==> config.mk <==
export PLATFORM = ihp-sg13g2
export DESIGN_NAME = qam_demod_packer
export DESIGN_NICKNAME = d
export VERILOG_FILES = /design/src/rtl/qam_demod_packer.sv
export SDC_FILE = /design/constraint.sdc
export NUM_CORES = 1
export LEC_CHECK = 0
export ABC_AREA = 1
export ABC_CLOCK_PERIOD_IN_PS = 2700
export BUFFER_PORTS_ARGS = -buffer_cell sg13g2_buf_2
export CAP_MARGIN = 20
export CORE_MARGIN = 20
export CORE_UTILIZATION = 45
export CTS_CLUSTER_DIAMETER = 30
export DETAILED_ROUTE_END_ITERATION = 6
export GPL_ROUTABILITY_DRIVEN = 0
export GPL_TIMING_DRIVEN = 0
export MAX_ROUTING_LAYER = Metal4
export PLACE_DENSITY = 0.64
export SYNTH_ARGS = -nofsm -noshare
export SYNTH_HDL_FRONTEND = slang
export SYNTH_SLANG_ARGS = --single-unit
==> constraint.sdc <==
create_clock -name CLOCK_256 -period 2.7 [get_ports CLOCK_256]
set_input_delay 0.405 -clock CLOCK_256 [delete_from_list [all_inputs] [get_ports CLOCK_256]]
set_output_delay 0.405 -clock CLOCK_256 [all_outputs]
set_load 0.005 [all_outputs]
==> src/rtl/qam_demod_packer.sv <==
// qam_demod_packer: integrate-and-dump QPSK / 16-QAM hard-decision demodulator.
// Integrates SPS signed I/Q samples per symbol and slices each symbol with Gray
// mapping. Decided bits are packed MSB-first into OUT_W-bit words, and the words
// are buffered in a FIFO_DEPTH-entry output FIFO with a valid/ready handshake.
// Pipeline: accumulate -> slice register -> pack -> FIFO write.
// Optional feature macro: DEMOD_STATS_EN adds the 32-bit symbol_count output.
module qam_demod_packer #(
  parameter int SAMPLE_W   = 8,
  parameter int SPS        = 4,
  parameter int OUT_W      = 8,
  parameter int FIFO_DEPTH = 4,
  parameter int QAM_THR    = 64
) (
  input  logic                       CLOCK_256,
  input  logic                       reset,
  input  logic                       in_valid,
  input  logic signed [SAMPLE_W-1:0] in_i,
  input  logic signed [SAMPLE_W-1:0] in_q,
  input  logic                       sync,
  input  logic                       mode,
  output logic [OUT_W-1:0]           out_data,
  output logic                       out_valid,
  input  logic                       out_ready,
  output logic                       overflow
`ifdef DEMOD_STATS_EN
  ,
  output logic [31:0]                symbol_count
`endif
);

  // One guard bit on top of the clog2(SPS) growth keeps the sum exact.
  localparam int ACC_W  = SAMPLE_W + $clog2(SPS) + 1;
  localparam int PH_W   = (SPS > 1) ? $clog2(SPS) : 1;
  localparam int AW     = (FIFO_DEPTH > 1) ? $clog2(FIFO_DEPTH) : 1;
  localparam int FILL_W = $clog2(OUT_W + 1);

  localparam logic [63:0]       THR_TOT   = 64'(QAM_THR) * 64'(SPS);
  localparam logic [PH_W-1:0]   PH_LAST   = PH_W'(SPS - 1);
  localparam logic [FILL_W-1:0] FILL_FULL = FILL_W'(OUT_W);
  localparam logic [AW:0]       FIFO_FULL = (AW + 1)'(FIFO_DEPTH);

  typedef enum logic {
    MODE_QPSK  = 1'b0,
    MODE_QAM16 = 1'b1
  } mode_t;

  // Per-axis decision {sign, inner}. The magnitude is formed one bit wider than
  // the sum so the most negative sum negates without wrapping.
  function automatic logic [1:0] slice_axis(input logic signed [ACC_W-1:0] x);
    logic signed [ACC_W:0] xw;
    logic        [ACC_W:0] mag;
    xw  = {x[ACC_W-1], x};
    mag = (xw < 0) ? $unsigned(-xw) : $unsigned(xw);
    return {x[ACC_W-1], (64'(mag) < THR_TOT)};
  endfunction

  // ---------------------------------------------------------------------------
  // Stage 1: integrate-and-dump accumulator
  // ---------------------------------------------------------------------------
  logic signed [ACC_W-1:0] acc_i, acc_q;
  logic        [PH_W-1:0]  phase;
  logic signed [ACC_W-1:0] fin_i, fin_q;
  logic                    fin_valid;

  logic        [PH_W-1:0]  phase_eff;
  logic signed [ACC_W-1:0] sum_i, sum_q;
  logic                    last_sample;

  // sync restarts the symbol in the same cycle, so the incoming sample (if any)
  // is summed onto a cleared accumulator at phase 0.
  // NOTE: every variable assigned in always_comb gets a default first, so no
  // path can leave it unassigned and infer a latch.
  always_comb begin
    phase_eff   = sync ? '0 : phase;
    sum_i       = (sync ? '0 : acc_i) + {{(ACC_W - SAMPLE_W){in_i[SAMPLE_W-1]}}, in_i};
    sum_q       = (sync ? '0 : acc_q) + {{(ACC_W - SAMPLE_W){in_q[SAMPLE_W-1]}}, in_q};
    last_sample = in_valid && (phase_eff == PH_LAST);
  end

  // Accumulate samples; dump the final sums to the slicer on the last phase.
  // NOTE: sequential state uses non-blocking assignments so every register
  // samples the pre-edge values regardless of statement order.
  always_ff @(posedge CLOCK_256 or posedge reset) begin
    if (reset) begin
      acc_i     <= '0;
      acc_q     <= '0;
      phase     <= '0;
      fin_i     <= '0;
      fin_q     <= '0;
      fin_valid <= 1'b0;
    end else begin
      fin_valid <= last_sample;
      if (last_sample) begin
        fin_i <= sum_i;
        fin_q <= sum_q;
        acc_i <= '0;
        acc_q <= '0;
        phase <= '0;
      end else if (in_valid) begin
        acc_i <= sum_i;
        acc_q <= sum_q;
        phase <= phase_eff + PH_W'(1);
      end else if (sync) begin
        acc_i <= '0;
        acc_q <= '0;
        phase <= '0;
      end
    end
  end

  // ---------------------------------------------------------------------------
  // Stage 2: slice register with per-word mode latching
  // ---------------------------------------------------------------------------
  logic [3:0]        sym_bits;
  logic              sym_valid;
  logic              sym_last;
  mode_t             sym_mode;
  mode_t             word_mode;
  logic [FILL_W-1:0] slice_fill;

  logic [3:0]        slice_bits;
  mode_t             cur_mode;
  logic [FILL_W-1:0] fill_next;
  logic              word_done;

  // The word's mode is taken from the mode input when its first symbol is
  // sliced (fill == 0) and held until the word's last symbol is sliced.
  always_comb begin
    slice_bits = {slice_axis(fin_i), slice_axis(fin_q)};
    cur_mode   = (slice_fill == '0) ? mode_t'(mode) : word_mode;
    fill_next  = slice_fill + ((cur_mode == MODE_QAM16) ? FILL_W'(4) : FILL_W'(2));
    word_done  = (fill_next == FILL_FULL);
  end

  // Register the sliced symbol together with its mode and end-of-word flag.
  always_ff @(posedge CLOCK_256 or posedge reset) begin
    if (reset) begin
      sym_bits   <= '0;
      sym_valid  <= 1'b0;
      sym_last   <= 1'b0;
      sym_mode   <= MODE_QPSK;
      word_mode  <= MODE_QPSK;
      slice_fill <= '0;
    end else if (sync) begin
      sym_valid  <= 1'b0;
      slice_fill <= '0;
    end else begin
      sym_valid <= fin_valid;
      if (fin_valid) begin
        sym_bits   <= slice_bits;
        sym_last   <= word_done;
        sym_mode   <= cur_mode;
        word_mode  <= cur_mode;
        slice_fill <= word_done ? '0 : fill_next;
      end
    end
  end

`ifdef DEMOD_STATS_EN
  // Count every slicing event, even if sync or a full FIFO later discards it.
  always_ff @(posedge CLOCK_256 or posedge reset) begin
    if (reset) begin
      symbol_count <= '0;
    end else if (fin_valid) begin
      symbol_count <= symbol_count + 32'd1;
    end
  end
`endif

  // ---------------------------------------------------------------------------
  // Stage 3: MSB-first packer
  // ---------------------------------------------------------------------------
  logic [OUT_W-1:0] pack_sr;
  logic [OUT_W-1:0] word_data;
  logic             word_valid;

  logic [OUT_W+1:0] shift2;
  logic [OUT_W+3:0] shift4;
  logic [OUT_W-1:0] pack_next;

  // QPSK contributes {s_I, s_Q}; 16-QAM contributes {s_I, m_I, s_Q, m_Q}.
  always_comb begin
    shift2    = {pack_sr, sym_bits[3], sym_bits[1]};
    shift4    = {pack_sr, sym_bits};
    pack_next = (sym_mode == MODE_QAM16) ? shift4[OUT_W-1:0] : shift2[OUT_W-1:0];
  end

  // Shift symbols in; hand a completed word to the FIFO write stage.
  always_ff @(posedge CLOCK_256 or posedge reset) begin
    if (reset) begin
      pack_sr    <= '0;
      word_data  <= '0;
      word_valid <= 1'b0;
    end else begin
      word_valid <= sym_valid && sym_last && !sync;
      if (sync) begin
        pack_sr <= '0;
      end else if (sym_valid) begin
        if (sym_last) begin
          word_data <= pack_next;
          pack_sr   <= '0;
        end else begin
          pack_sr <= pack_next;
        end
      end
    end
  end

  // ---------------------------------------------------------------------------
  // Stage 4: output FIFO
  // ---------------------------------------------------------------------------
  logic [OUT_W-1:0] mem [FIFO_DEPTH];
  logic [AW-1:0]    wr_ptr, rd_ptr;
  logic [AW:0]      count;

  logic pop, full, push_ok, drop;

  // A push into a full FIFO still fits when the head leaves in the same cycle.
  always_comb begin
    pop     = out_valid && out_ready;
    full    = (count == FIFO_FULL);
    push_ok = word_valid && (!full || pop);
    drop    = word_valid && full && !pop;
  end

  // FIFO storage, pointers, occupancy and the sticky overflow flag.
  // NOTE: the storage array is reset as well, because out_data must read as
  // zero straight out of reset and a reset must flush stale words.
  always_ff @(posedge CLOCK_256 or posedge reset) begin
    if (reset) begin
      for (int i = 0; i < FIFO_DEPTH; i++) begin
        mem[i] <= '0;
      end
      wr_ptr   <= '0;
      rd_ptr   <= '0;
      count    <= '0;
      overflow <= 1'b0;
    end else begin
      if (push_ok) begin
        mem[wr_ptr] <= word_data;
        wr_ptr      <= wr_ptr + AW'(1);
      end
      if (pop) begin
        rd_ptr <= rd_ptr + AW'(1);
      end
      case ({push_ok, pop})
        2'b10:   count <= count + (AW + 1)'(1);
        2'b01:   count <= count - (AW + 1)'(1);
        default: count <= count;
      endcase
      if (drop) begin
        overflow <= 1'b1;
      end
    end
  end

  assign out_valid = (count != '0);
  assign out_data  = mem[rd_ptr];

endmodule

==> results.yml, run 1 <==
power:
  total_power_mw: 4.96
  p_switching_mw: 1.06
  ir_worst_vdd_uv: 6370
  p_seq_frac: 0.564
  swShare: 0.213
  intPower_mw: 3.90
  powerDensity_mw_per_mm2: 426
  p_leak_nw: 733
  p_clk_frac: 0.271
  comb_power_share: 0.165
detailed_routing:
  vias_per_cell: 6.33
  drt_iter0_markers: 207
  ant_nets: 0
  wl_um: 19100
  vias: 4643
  drc: 0
  wire_per_inst_um: 26.0
  dr.pass1.iters: 4
run_status:
  status: "complete, but fails checks"
  violations: "max-fanout violations"
timing:
  finClkSkew_ns: 0.00467
  period_share: 0.925
  worstMarginPinSlew_ns: 0.459
  drv_fanout: 1
  setup_violations: 0
  whs_ns: 0.278
  drv_slew: 0
  final.setup.tns_ns: 0
  hold_viol_final: 0
  setup_ws_ns: 0.203
  relSlewSlack: 0.817
  period_needed_ns: 2.50
  rsz0062_at_grt: "false"
  fmax_mhz: 401
setup_path:
  crit_arrival_ns: 2.67
  path_delay_family: "buffers and inverters"
  cp_slowest_cell: "nand2_1"
  crit_buf_inv: 11
  crit_chain: "buf_16, inv_8, buf_8, buf_1, buf_2, buf_1, nand2_1, nor2_2, nand2_1, inv_1, buf_4, buf_1, buf_2, buf_1, nor2_1, a21oi_1"
  crit_type: "input pin to flip-flop"
  crit_path_max_incr_delay_ns: 0.30
  timing.critical_path.mode_cell: "buf_1"
  cp_max_fo: 8
  critPathCaptureType: "flip-flop"
  cp_data_required_time_ns: 2.87
  startpoint_type: "input pin"
logic_synthesis:
  synthTopCellsByArea: "dfrbpq_1 (53%), nand2_1 (8.0%), o21ai_1 (6.8%)"
  postSynthCellCount: 643
  synth_nets: 665
  yosysTopAreaCellShare: 0.533
  ys_seq_elements: 112
  ys_types: 30
  postSynthAreaPerCell_um2: 16.0
  ys_seq_area_frac: 0.533
  synth_area_mm2: 0.0103
  yosysWarnings: 1
  yosysTopAreaCell: "dfrbpq_1"
floorplanning:
  core_area_mm2: 0.0222
  num_rows: 39
  die_area_mm2: 0.0366
  die_y_um: 191
  taps: 0
  die_x_um: 191
  io_pins: 32
  initial_core_util: 0.463
clocking:
  clkSinkCount: 112
  cts-root-buf: "buf_8"
  cts_tree: "built"
  htreeDepth: 4
  postCtsHoldBufs: 0
  cts_buffers: 17
  clock_latency_ns: 0.30
  cts_setup_buffers: 0
  path_clk_slew_ns: 0.03
  cts_resized: 0
  clock_path_buffers: 2
layout:
  drive_gt1_frac: 0.116
  num-nets-final: 758
  n_antenna_cell: 0
  seq_area_mm2: 0.00549
  stdcell_count: 734
  multiInputGateArea_mm2: 0.00413
  fillers: 1228
  area_growth_syn_to_layout_pct: 13.0
global_route:
  grt_overflow: 0
  grt_pass1_wl_um: 30700
  antenna_found_initial: 0
  grt_pass1_vias: 4838
  grt_usage: 0.101
  grt_max_degree: 17
min_path:
  hp-class: "flip-flop to flip-flop"
job:
  drv_cap: 0
placement:
  port_buffers: 28
  place_ws_ns: -0.0620
  placed_cells: 717
  hpwl_um: 14700
per-stage QoR:
step           area (um^2)   util
2_1_floorplan        10300      -
3_3_place_gp         10600  0.475
3_5_place_dp         10900  0.490
4_1_cts              11600  0.524
5_1_grt              11600  0.524
6_report             11600  0.524
state kept, by name, indices dropped and copies added (netlist names):
register,cells
overflow,1
sym_valid,1
count,3
fin_i,11
slice_fill,3
acc_i,11
word_valid,1
fin_valid,1
fin_q,11
wr_ptr,2
rd_ptr,2
sym_last,1
sym_bits,4
pack_sr,6
acc_q,11
word_mode,1
word_data,8
phase,2
mem,32
area by class of cell:
| class | count | area share |
|---|---|---|
| Timing Repair Buffer | 74 | 0.0505 |
| Sequential cell | 112 | 0.472 |
| Buffer | 33 | 0.0284 |
| Clock buffer | 17 | 0.0644 |
| Multi-Input combinational cell | 437 | 0.355 |
| Inverter | 61 | 0.0298 |
layer usage:
| layer | global-route usage | wire (um) |
|---|---|---|
| Metal5 | - | 0 |
| Metal2 | 0.175 | 9950 |
| Metal4 | 0 | 246 |
| Metal3 | 0.122 | 8880 |
cell usage after synthesis:
master    number
nand4_1        2
xor2_1        13
nand2_2       22
nor2_1        28
inv_8          1
xnor2_1       18
buf_1         22
nor2b_1        7
mux2_1        15
nor2_2         3
inv_1         59
nand3_1       30
a22oi_1        9
nand3b_1       1
nor3_1        18
a21oi_2        2
nand2_1      114
buf_2          7
o21ai_1       77
inv_2          1
buf_8          2
buf_4          1
buf_16         1
and2_1         1
dfrbpq_1     112
a21o_1         3
nor4_1         5
nand2b_1       3
a221oi_1       4
a21oi_1       62
worst register-to-register path: cells and delay by family, from the launching register on:
family	cells	stage delay [ns]
buffers and inverters	5	0.86
AOI/OAI and AO/OA	1	0.06
DFF	1	0.17
and+or+nand+nor	4	0.63
power by group through the flow:
| stage | combinational (mW) | sequential, mW | clock [mW] |
|---|---|---|---|
| 2_1_floorplan | 0.555 | 2.79 | 0 |
| 3_3_place_gp | 0.759 | 2.83 | 0 |
| 3_5_place_dp | 0.816 | 2.82 | 0 |
| 4_1_cts | 0.819 | 2.80 | 1.36 |
| 5_1_grt | 0.911 | 2.82 | 1.42 |
| 6_report | 0.817 | 2.80 | 1.34 |
final timing paths:
kind | startpoint | to | slack [ns] | cells past startpoint
max in group asynchronous | reset | acc_i[4]$_DFF_PP0_ | 1.47 | 6
worst min register to register | overflow$_DFFE_PP0P_ | overflow$_DFFE_PP0P_ | 0.28 | 1
worst max-delay path | sync | fin_q[5]$_DFFE_PP0P_ | 0.20 | 16
min in group asynchronous | reset | word_mode$_DFFE_PP0P_ | 0.58 | 4
worst max register to register | phase[0]$_DFF_PP0_ | fin_q[5]$_DFFE_PP0P_ | 0.86 | 10
worst min-delay path | overflow$_DFFE_PP0P_ | overflow$_DFFE_PP0P_ | 0.28 | 1
placed cells by master (no fill, tap or decap), types with 17 or more instances in the layout:
| cell type | Yosys | layout |
|---|---|---|
| a21oi_1 | 62 | 62 |
| buf_1 | 22 | 68 |
| buf_16 | 1 | 17 |
| buf_2 | 7 | 35 |
| dfrbpq_1 | 112 | 112 |
| inv_1 | 59 | 59 |
| nand2_1 | 114 | 114 |
| nand2_2 | 22 | 22 |
| nand3_1 | 30 | 30 |
| nor2_1 | 28 | 28 |
| nor3_1 | 18 | 18 |
| o21ai_1 | 77 | 77 |
| xnor2_1 | 18 | 18 |
logic make-up (layout without fill, tap and decap cells):
group / after synthesis / count (layout) / synth area share
DFF: 112 / 112 / 0.533
buffers and inverters: 94 / 185 / 0.0657
xor gates and xnor gates: 31 / 31 / 0.0437
muxes: 15 / 15 / 0.0264
AOI/OAI and AO/OA: 157 / 157 / 0.144
and+or+nand+nor: 234 / 234 / 0.187
(Power assumes the default switching activity.)
==> inputs of run 2 (changes only) <==
- ABC_AREA: 1 -> unset
- PLACE_DENSITY: 0.64 -> 0.63
==> results.yml, run 2 <==
setup_path:
  rrSetupSlack_ns: 1.01
  rr_endpoint: "acc_q[9]$_DFF_PP0_"
  crit_type: "input pin to flip-flop"
  endpoint: "acc_q[0]$_DFF_PP0_"
  critPathCaptureType: "flip-flop"
  crit_arrival_ns: 2.05
  cp_data_required_time_ns: 2.87
  startpoint_type: "input pin"
  rr_worst_depth: 10
  crit_start: "in_valid"
  cp_max_fo: 8
  r2r_start: "acc_q[2]$_DFF_PP0_"
floorplanning:
  taps: 0
  die_y_um: 203
  io_pins: 32
  die_area_mm2: 0.0411
  num_rows: 42
  core_area_mm2: 0.0258
  initial_core_util: 0.463
  die_x_um: 203
clocking:
  cts_setup_buffers: 0
  postCtsHoldBufs: 0
  clock_latency_ns: 0.31
  cts_tree: "built"
  cts_resized: 0
  cts-root-buf: "buf_8"
  cts_buffers: 17
  clock_path_buffers: 2
  path_clk_slew_ns: 0.03
  clkSinkCount: 112
  htreeDepth: 4
global_route:
  grt_usage: 0.106
  grtUsagemetal2: 0.203
  grt_overflow: 0
  grt-busiest-layer: "Metal2"
  grt_max_degree: 17
  grt_use_metal3: 0.112
  antenna_found_initial: 0
  grt_util_metal4: 0.00193
  grt_pass1_vias: 5605
  grt_pass1_wl_um: 37000
power:
  powerDensity_mw_per_mm2: 351
  p_leak_nw: 858
  ir_worst_vdd_uv: 10100
layout:
  final_common_cell: "dfrbpq_1"
  largest_reg_flops: 32
  area_growth_syn_to_layout_pct: 11.0
  n_antenna_cell: 0
  final_cell_mix: "dfrbpq_1 (112), buf_1 (87), nand2_1 (85), o21ai_1 (68), a21oi_1 (47)"
  fillers: 1451
  top_register: "mem"
  drive_gt1_frac: 0.0885
  num-nets-final: 838
timing:
  finClkSkew_ns: 0.0177
  setup_ws_ns: 0.819
  fmax_mhz: 532
  drv_slew: 0
  period_needed_ns: 1.88
  hold_viol_final: 0
  whs_ns: 0.283
  relSlewSlack: 0.859
  period_share: 0.697
  drv_fanout: 1
  setup_violations: 0
  worstMarginPinSlew_ns: 0.354
  rsz0062_at_grt: "false"
logic_synthesis:
  yosysTopAreaCellShare: 0.461
  ys_seq_elements: 112
  yosysTopAreaCell: "dfrbpq_1"
  ys_top_cells_by_count: "dfrbpq_1 (112), nand2_1 (85), o21ai_1 (68)"
  synth_ff_type: "dfrbpq_1"
  yosysMostFrequentCell: "dfrbpq_1"
  synth_nets: 746
  ys_seq_area_frac: 0.461
  synth_area_mm2: 0.0119
  ys_types: 36
  postSynthCellCount: 724
  synthTopCellsByArea: "dfrbpq_1 (46%), mux2_1 (6.7%), nand2_1 (5.2%)"
  postSynthAreaPerCell_um2: 16.5
  yosysWarnings: 1
detailed_routing:
  metal3RoutedLength_um: 9820
  wire_per_inst_um: 28.8
  wl_um: 23500
  vias: 5508
  drc: 0
  dr.pass1.iters: 5
  drt-metal2-wl_um: 12800
  vias_per_cell: 6.77
  drt_iter0_markers: 468
  wl_metal4_um: 885
  ant_nets: 0
placement:
  place_ws_ns: 0.544
  hpwl_um: 18000
  port_buffers: 19
min_path:
  hp-class: "flip-flop to flip-flop"
  whs_path_depth: 2
run_status:
  status: "complete, but fails checks"
  violations: "max-fanout violations"
job:
  drv_cap: 0
==> run 2: changes by cell type in the layout (fill, tap and decap cells not counted), moves of 17 or more <==
| cell | change |
|---|---|
| buf_1 | +19 |
| nand2_1 | -29 |
| inv_1 | -30 |
| nor2b_1 | +17 |
| nand2_2 | -21 |
| mux2_1 | +29 |
==> run 2: worst min-delay path by stage <==
| stage | from | endpoint |
|---|---|---|
| 6_report | fin_q[0]$_DFFE_PP0P_ | fin_q[0]$_DFFE_PP0P_ |
| 5_1_grt | out_ready | rd_ptr[0]$_DFFE_PP0P_ |
| 4_1_cts | out_ready | rd_ptr[0]$_DFFE_PP0P_ |
| 3_5_place_dp | fin_i[4]$_DFFE_PP0P_ | fin_i[4]$_DFFE_PP0P_ |
| 3_3_place_gp | pack_sr[5]$_DFFE_PP0P_ | pack_sr[5]$_DFFE_PP0P_ |
| 2_1_floorplan | pack_sr[4]$_DFFE_PP0P_ | pack_sr[4]$_DFFE_PP0P_ |
==> run 2: per-layer routing <==
| metal | up-vias | share of wire |
|---|---|---|
| Metal1 | 2787 | - |
| Metal2 | 2550 | 0.54 |
| Metal3 | 171 | 0.42 |
| Metal4 | 0 | 0.038 |
| Metal5 | - | 0 |
==> run 2: worst max-delay path, cell delays in order <==
cell and delay [ns]:
buf_2 0.07, buf_1 0.18, nand3_1 0.26, nand2b_1 0.14, buf_2 0.12, inv_1 0.05
buf_1 0.12, buf_1 0.24, buf_2 0.16, buf_1 0.21, nor2_1 0.08
==> run 2: area by class of cell <==
| type | count | area, um^2 | area share |
|---|---|---|---|
| flip-flops and latches | 112 | 5490 | 0.415 |
| clock buffers | 17 | 749 | 0.0566 |
| inverters | 30 | 165 | 0.0125 |
| multi-input cells | 519 | 5610 | 0.424 |
| plain buffers | 63 | 651 | 0.0492 |
| repair buffers | 73 | 564 | 0.0427 |
==> run 2: cells by family after synthesis <==
family                    after synthesis  synth area share
DFF                                   112             0.461
AOI/OAI and AO/OA                     146             0.121
xor gates and xnor gates               45            0.0548
buffers and inverters                  93            0.0685
and+or+nand+nor                       275             0.201
muxes                                  53            0.0943
==> run 2: power by group <==
group	switching (mW)	internal (mW)
logic	0.367	0.274
registers	0.0958	2.55
clock network	0.464	0.887
==> run 2: per-stage QoR <==
| step | power, mW | utilization | cell area [um^2] | cells | setup TNS (ns) |
|---|---|---|---|---|---|
| detailed placement | 3.30 | 0.485 | 12500 | 797 | 0 |
| global placement | 3.27 | 0.469 | 12100 | 743 | -65.63 |
| global route | 4.80 | 0.514 | 13200 | 814 | 0 |
| floorplan | 3.13 | - | 11900 | 724 | 0 |
| finish | 4.64 | 0.514 | 13200 | 814 | 0 |
| CTS | 4.66 | 0.514 | 13200 | 814 | 0 |
==> inputs of run 3 (changes only) <==
- ABC_CLOCK_PERIOD_IN_PS: 2700 -> 1750
- PLACE_DENSITY: 0.63 -> 0.61
- clock period: 2.7 -> 1.75 ns (I/O delays scaled with it)
==> results.yml, run 3 (synthesized netlist as in run 2, its figures left out) <==
setup_path:
  r2r_start: "acc_q[2]$_DFF_PP0_"
  timing.critical_path.mode_cell: "buf_2"
  crit_arrival_ns: 1.80
  critPathCaptureType: "flip-flop"
  cp_slowest_cell: "nand3_1"
  cp_data_required_time_ns: 1.93
  crit_start: "in_valid"
  crit_type: "input pin to flip-flop"
  startpoint_type: "input pin"
  cp_max_fo: 8
  crit_buf_inv: 8
  path_delay_family: "buffers and inverters"
  crit_chain: "buf_2, buf_1, nand3_1, nand2b_1, buf_2, inv_1, buf_1, buf_1, buf_2, buf_2, nor2_1"
  crit_path_max_incr_delay_ns: 0.23
clocking:
  cts_buffers: 17
  path_clk_slew_ns: 0.03
  cts-root-buf: "buf_8"
  clkSinkCount: 112
  htreeDepth: 4
  postCtsHoldBufs: 0
  clock_latency_ns: 0.31
  cts_tree: "built"
  clock_path_buffers: 2
power:
  p_clk_frac: 0.292
  intPower_mw: 5.73
  powerDensity_mw_per_mm2: 540
  swShare: 0.199
  p_leak_nw: 863
  p_switching_mw: 1.42
  ir_worst_vdd_uv: 8980
  p_seq_frac: 0.571
  comb_power_share: 0.138
placement:
  placed_cells: 797
  hpwl_um: 17700
  place_area_mm2: 0.0125
  port_buffers: 19
  place_ws_ns: -0.266
global_route:
  grt_pass1_wl_um: 36200
  antenna_found_initial: 0
  grt_usage: 0.105
  grt_overflow: 0
  grt_pass1_vias: 5472
  grt_max_degree: 17
min_path:
  hold_start: "out_ready"
  hp-class: "input pin to flip-flop"
detailed_routing:
  wl_um: 22800
  dr.pass1.iters: 5
  wire_per_inst_um: 28.0
  wl_metal4_um: 979
  drc: 0
  drt-metal2-wl_um: 12200
  metal3RoutedLength_um: 9650
  drt_iter0_markers: 413
  vias: 5521
  ant_nets: 0
  vias_per_cell: 6.77
job:
  drv_cap: 0
floorplanning:
  die_y_um: 203
  io_pins: 32
  taps: 0
  die_x_um: 203
  initial_core_util: 0.463
  die_area_mm2: 0.0411
  core_area_mm2: 0.0258
  num_rows: 42
layout:
  top_register: "mem"
  n_antenna_cell: 0
  drive_gt1_frac: 0.0957
  area_growth_syn_to_layout_pct: 11.2
  largest_reg_flops: 32
  final_cell_area_mm2: 0.0132
  final_common_cell: "dfrbpq_1"
  final_cell_mix: "dfrbpq_1 (112), buf_1 (84), nand2_1 (84), o21ai_1 (68), a21oi_1 (47)"
  stdcell_count: 815
  num-nets-final: 839
timing:
  drv_slew: 0
  rsz0062_at_grt: "false"
  drv_fanout: 1
  relSlewSlack: 0.868
  whs_ns: 0.165
  fmax_mhz: 617
  hold_viol_final: 0
  setup_violations: 0
  setup_ws_ns: 0.130
  worstMarginPinSlew_ns: 0.330
  period_needed_ns: 1.62
  period_share: 0.926
  finClkSkew_ns: 0.0137
run_status:
  violations: "max-fanout violations"
  status: "complete, but fails checks"
-- run 3: cell types whose count changed in the layout (fill, tap and decap cells not counted), sizes merged --
cell and change:
buf +1
-- run 3: area by class of cell --
cell class,count,area [um^2]
Buffer,63,651
Clock buffer,17,749
Fill cell,1438,12500
Inverter,30,167
Multi-Input combinational cell,519,5620
Sequential cell,112,5490
Timing Repair Buffer,74,579
-- run 3: power groups by stage --
stage | logic [mW] | registers, mW | clock network, mW
finish | 0.986 | 4.08 | 2.08
global route | 1.09 | 4.10 | 2.23
CTS | 0.977 | 4.08 | 2.13
detailed placement | 0.973 | 4.11 | 0
global placement | 0.909 | 4.12 | 0
floorplan | 0.745 | 4.07 | 0
-- run 3: worst paths after layout --
kind / depth (start not counted) / slack, ns / end
max in group asynchronous: 5 / 0.79 / acc_i[4]$_DFF_PP0_
worst min register to register: 2 / 0.28 / fin_q[3]$_DFFE_PP0P_
worst max-delay path: 11 / 0.13 / acc_q[3]$_DFF_PP0_
worst max register to register: 11 / 0.14 / fin_q[9]$_DFFE_PP0P_
worst min-delay path: 3 / 0.16 / rd_ptr[0]$_DFFE_PP0P_
min in group asynchronous: 3 / 0.35 / fin_q[7]$_DFFE_PP0P_
-- run 3: per-layer routing --
layer,track usage,vias up,share of wire
Metal5,-,-,0
Metal2,0.199,2570,0.53
Metal4,0.00107,0,0.043
Metal1,-,2796,-
Metal3,0.112,155,0.42
-- run 3: through the flow --
step	utilization	setup TNS, ns	total power [mW]
after floorplan	-	0	4.81
after global placement	0.469	-16.37	5.02
after detailed placement	0.485	-3.54	5.09
after CTS	0.514	0	7.19
after global routing	0.514	0	7.42
final	0.514	0	7.15
-- run 3: what timing repair did --
action                     CTS  global route
setup endpoints to repair    0            11
gates resized for setup      0             4
setup buffers                0             1
-- run 3: tightest hold or removal path: stages --
cell,delay [ns]
buf_1,0.07
nand2_1,0.05
xnor2_1,0.05
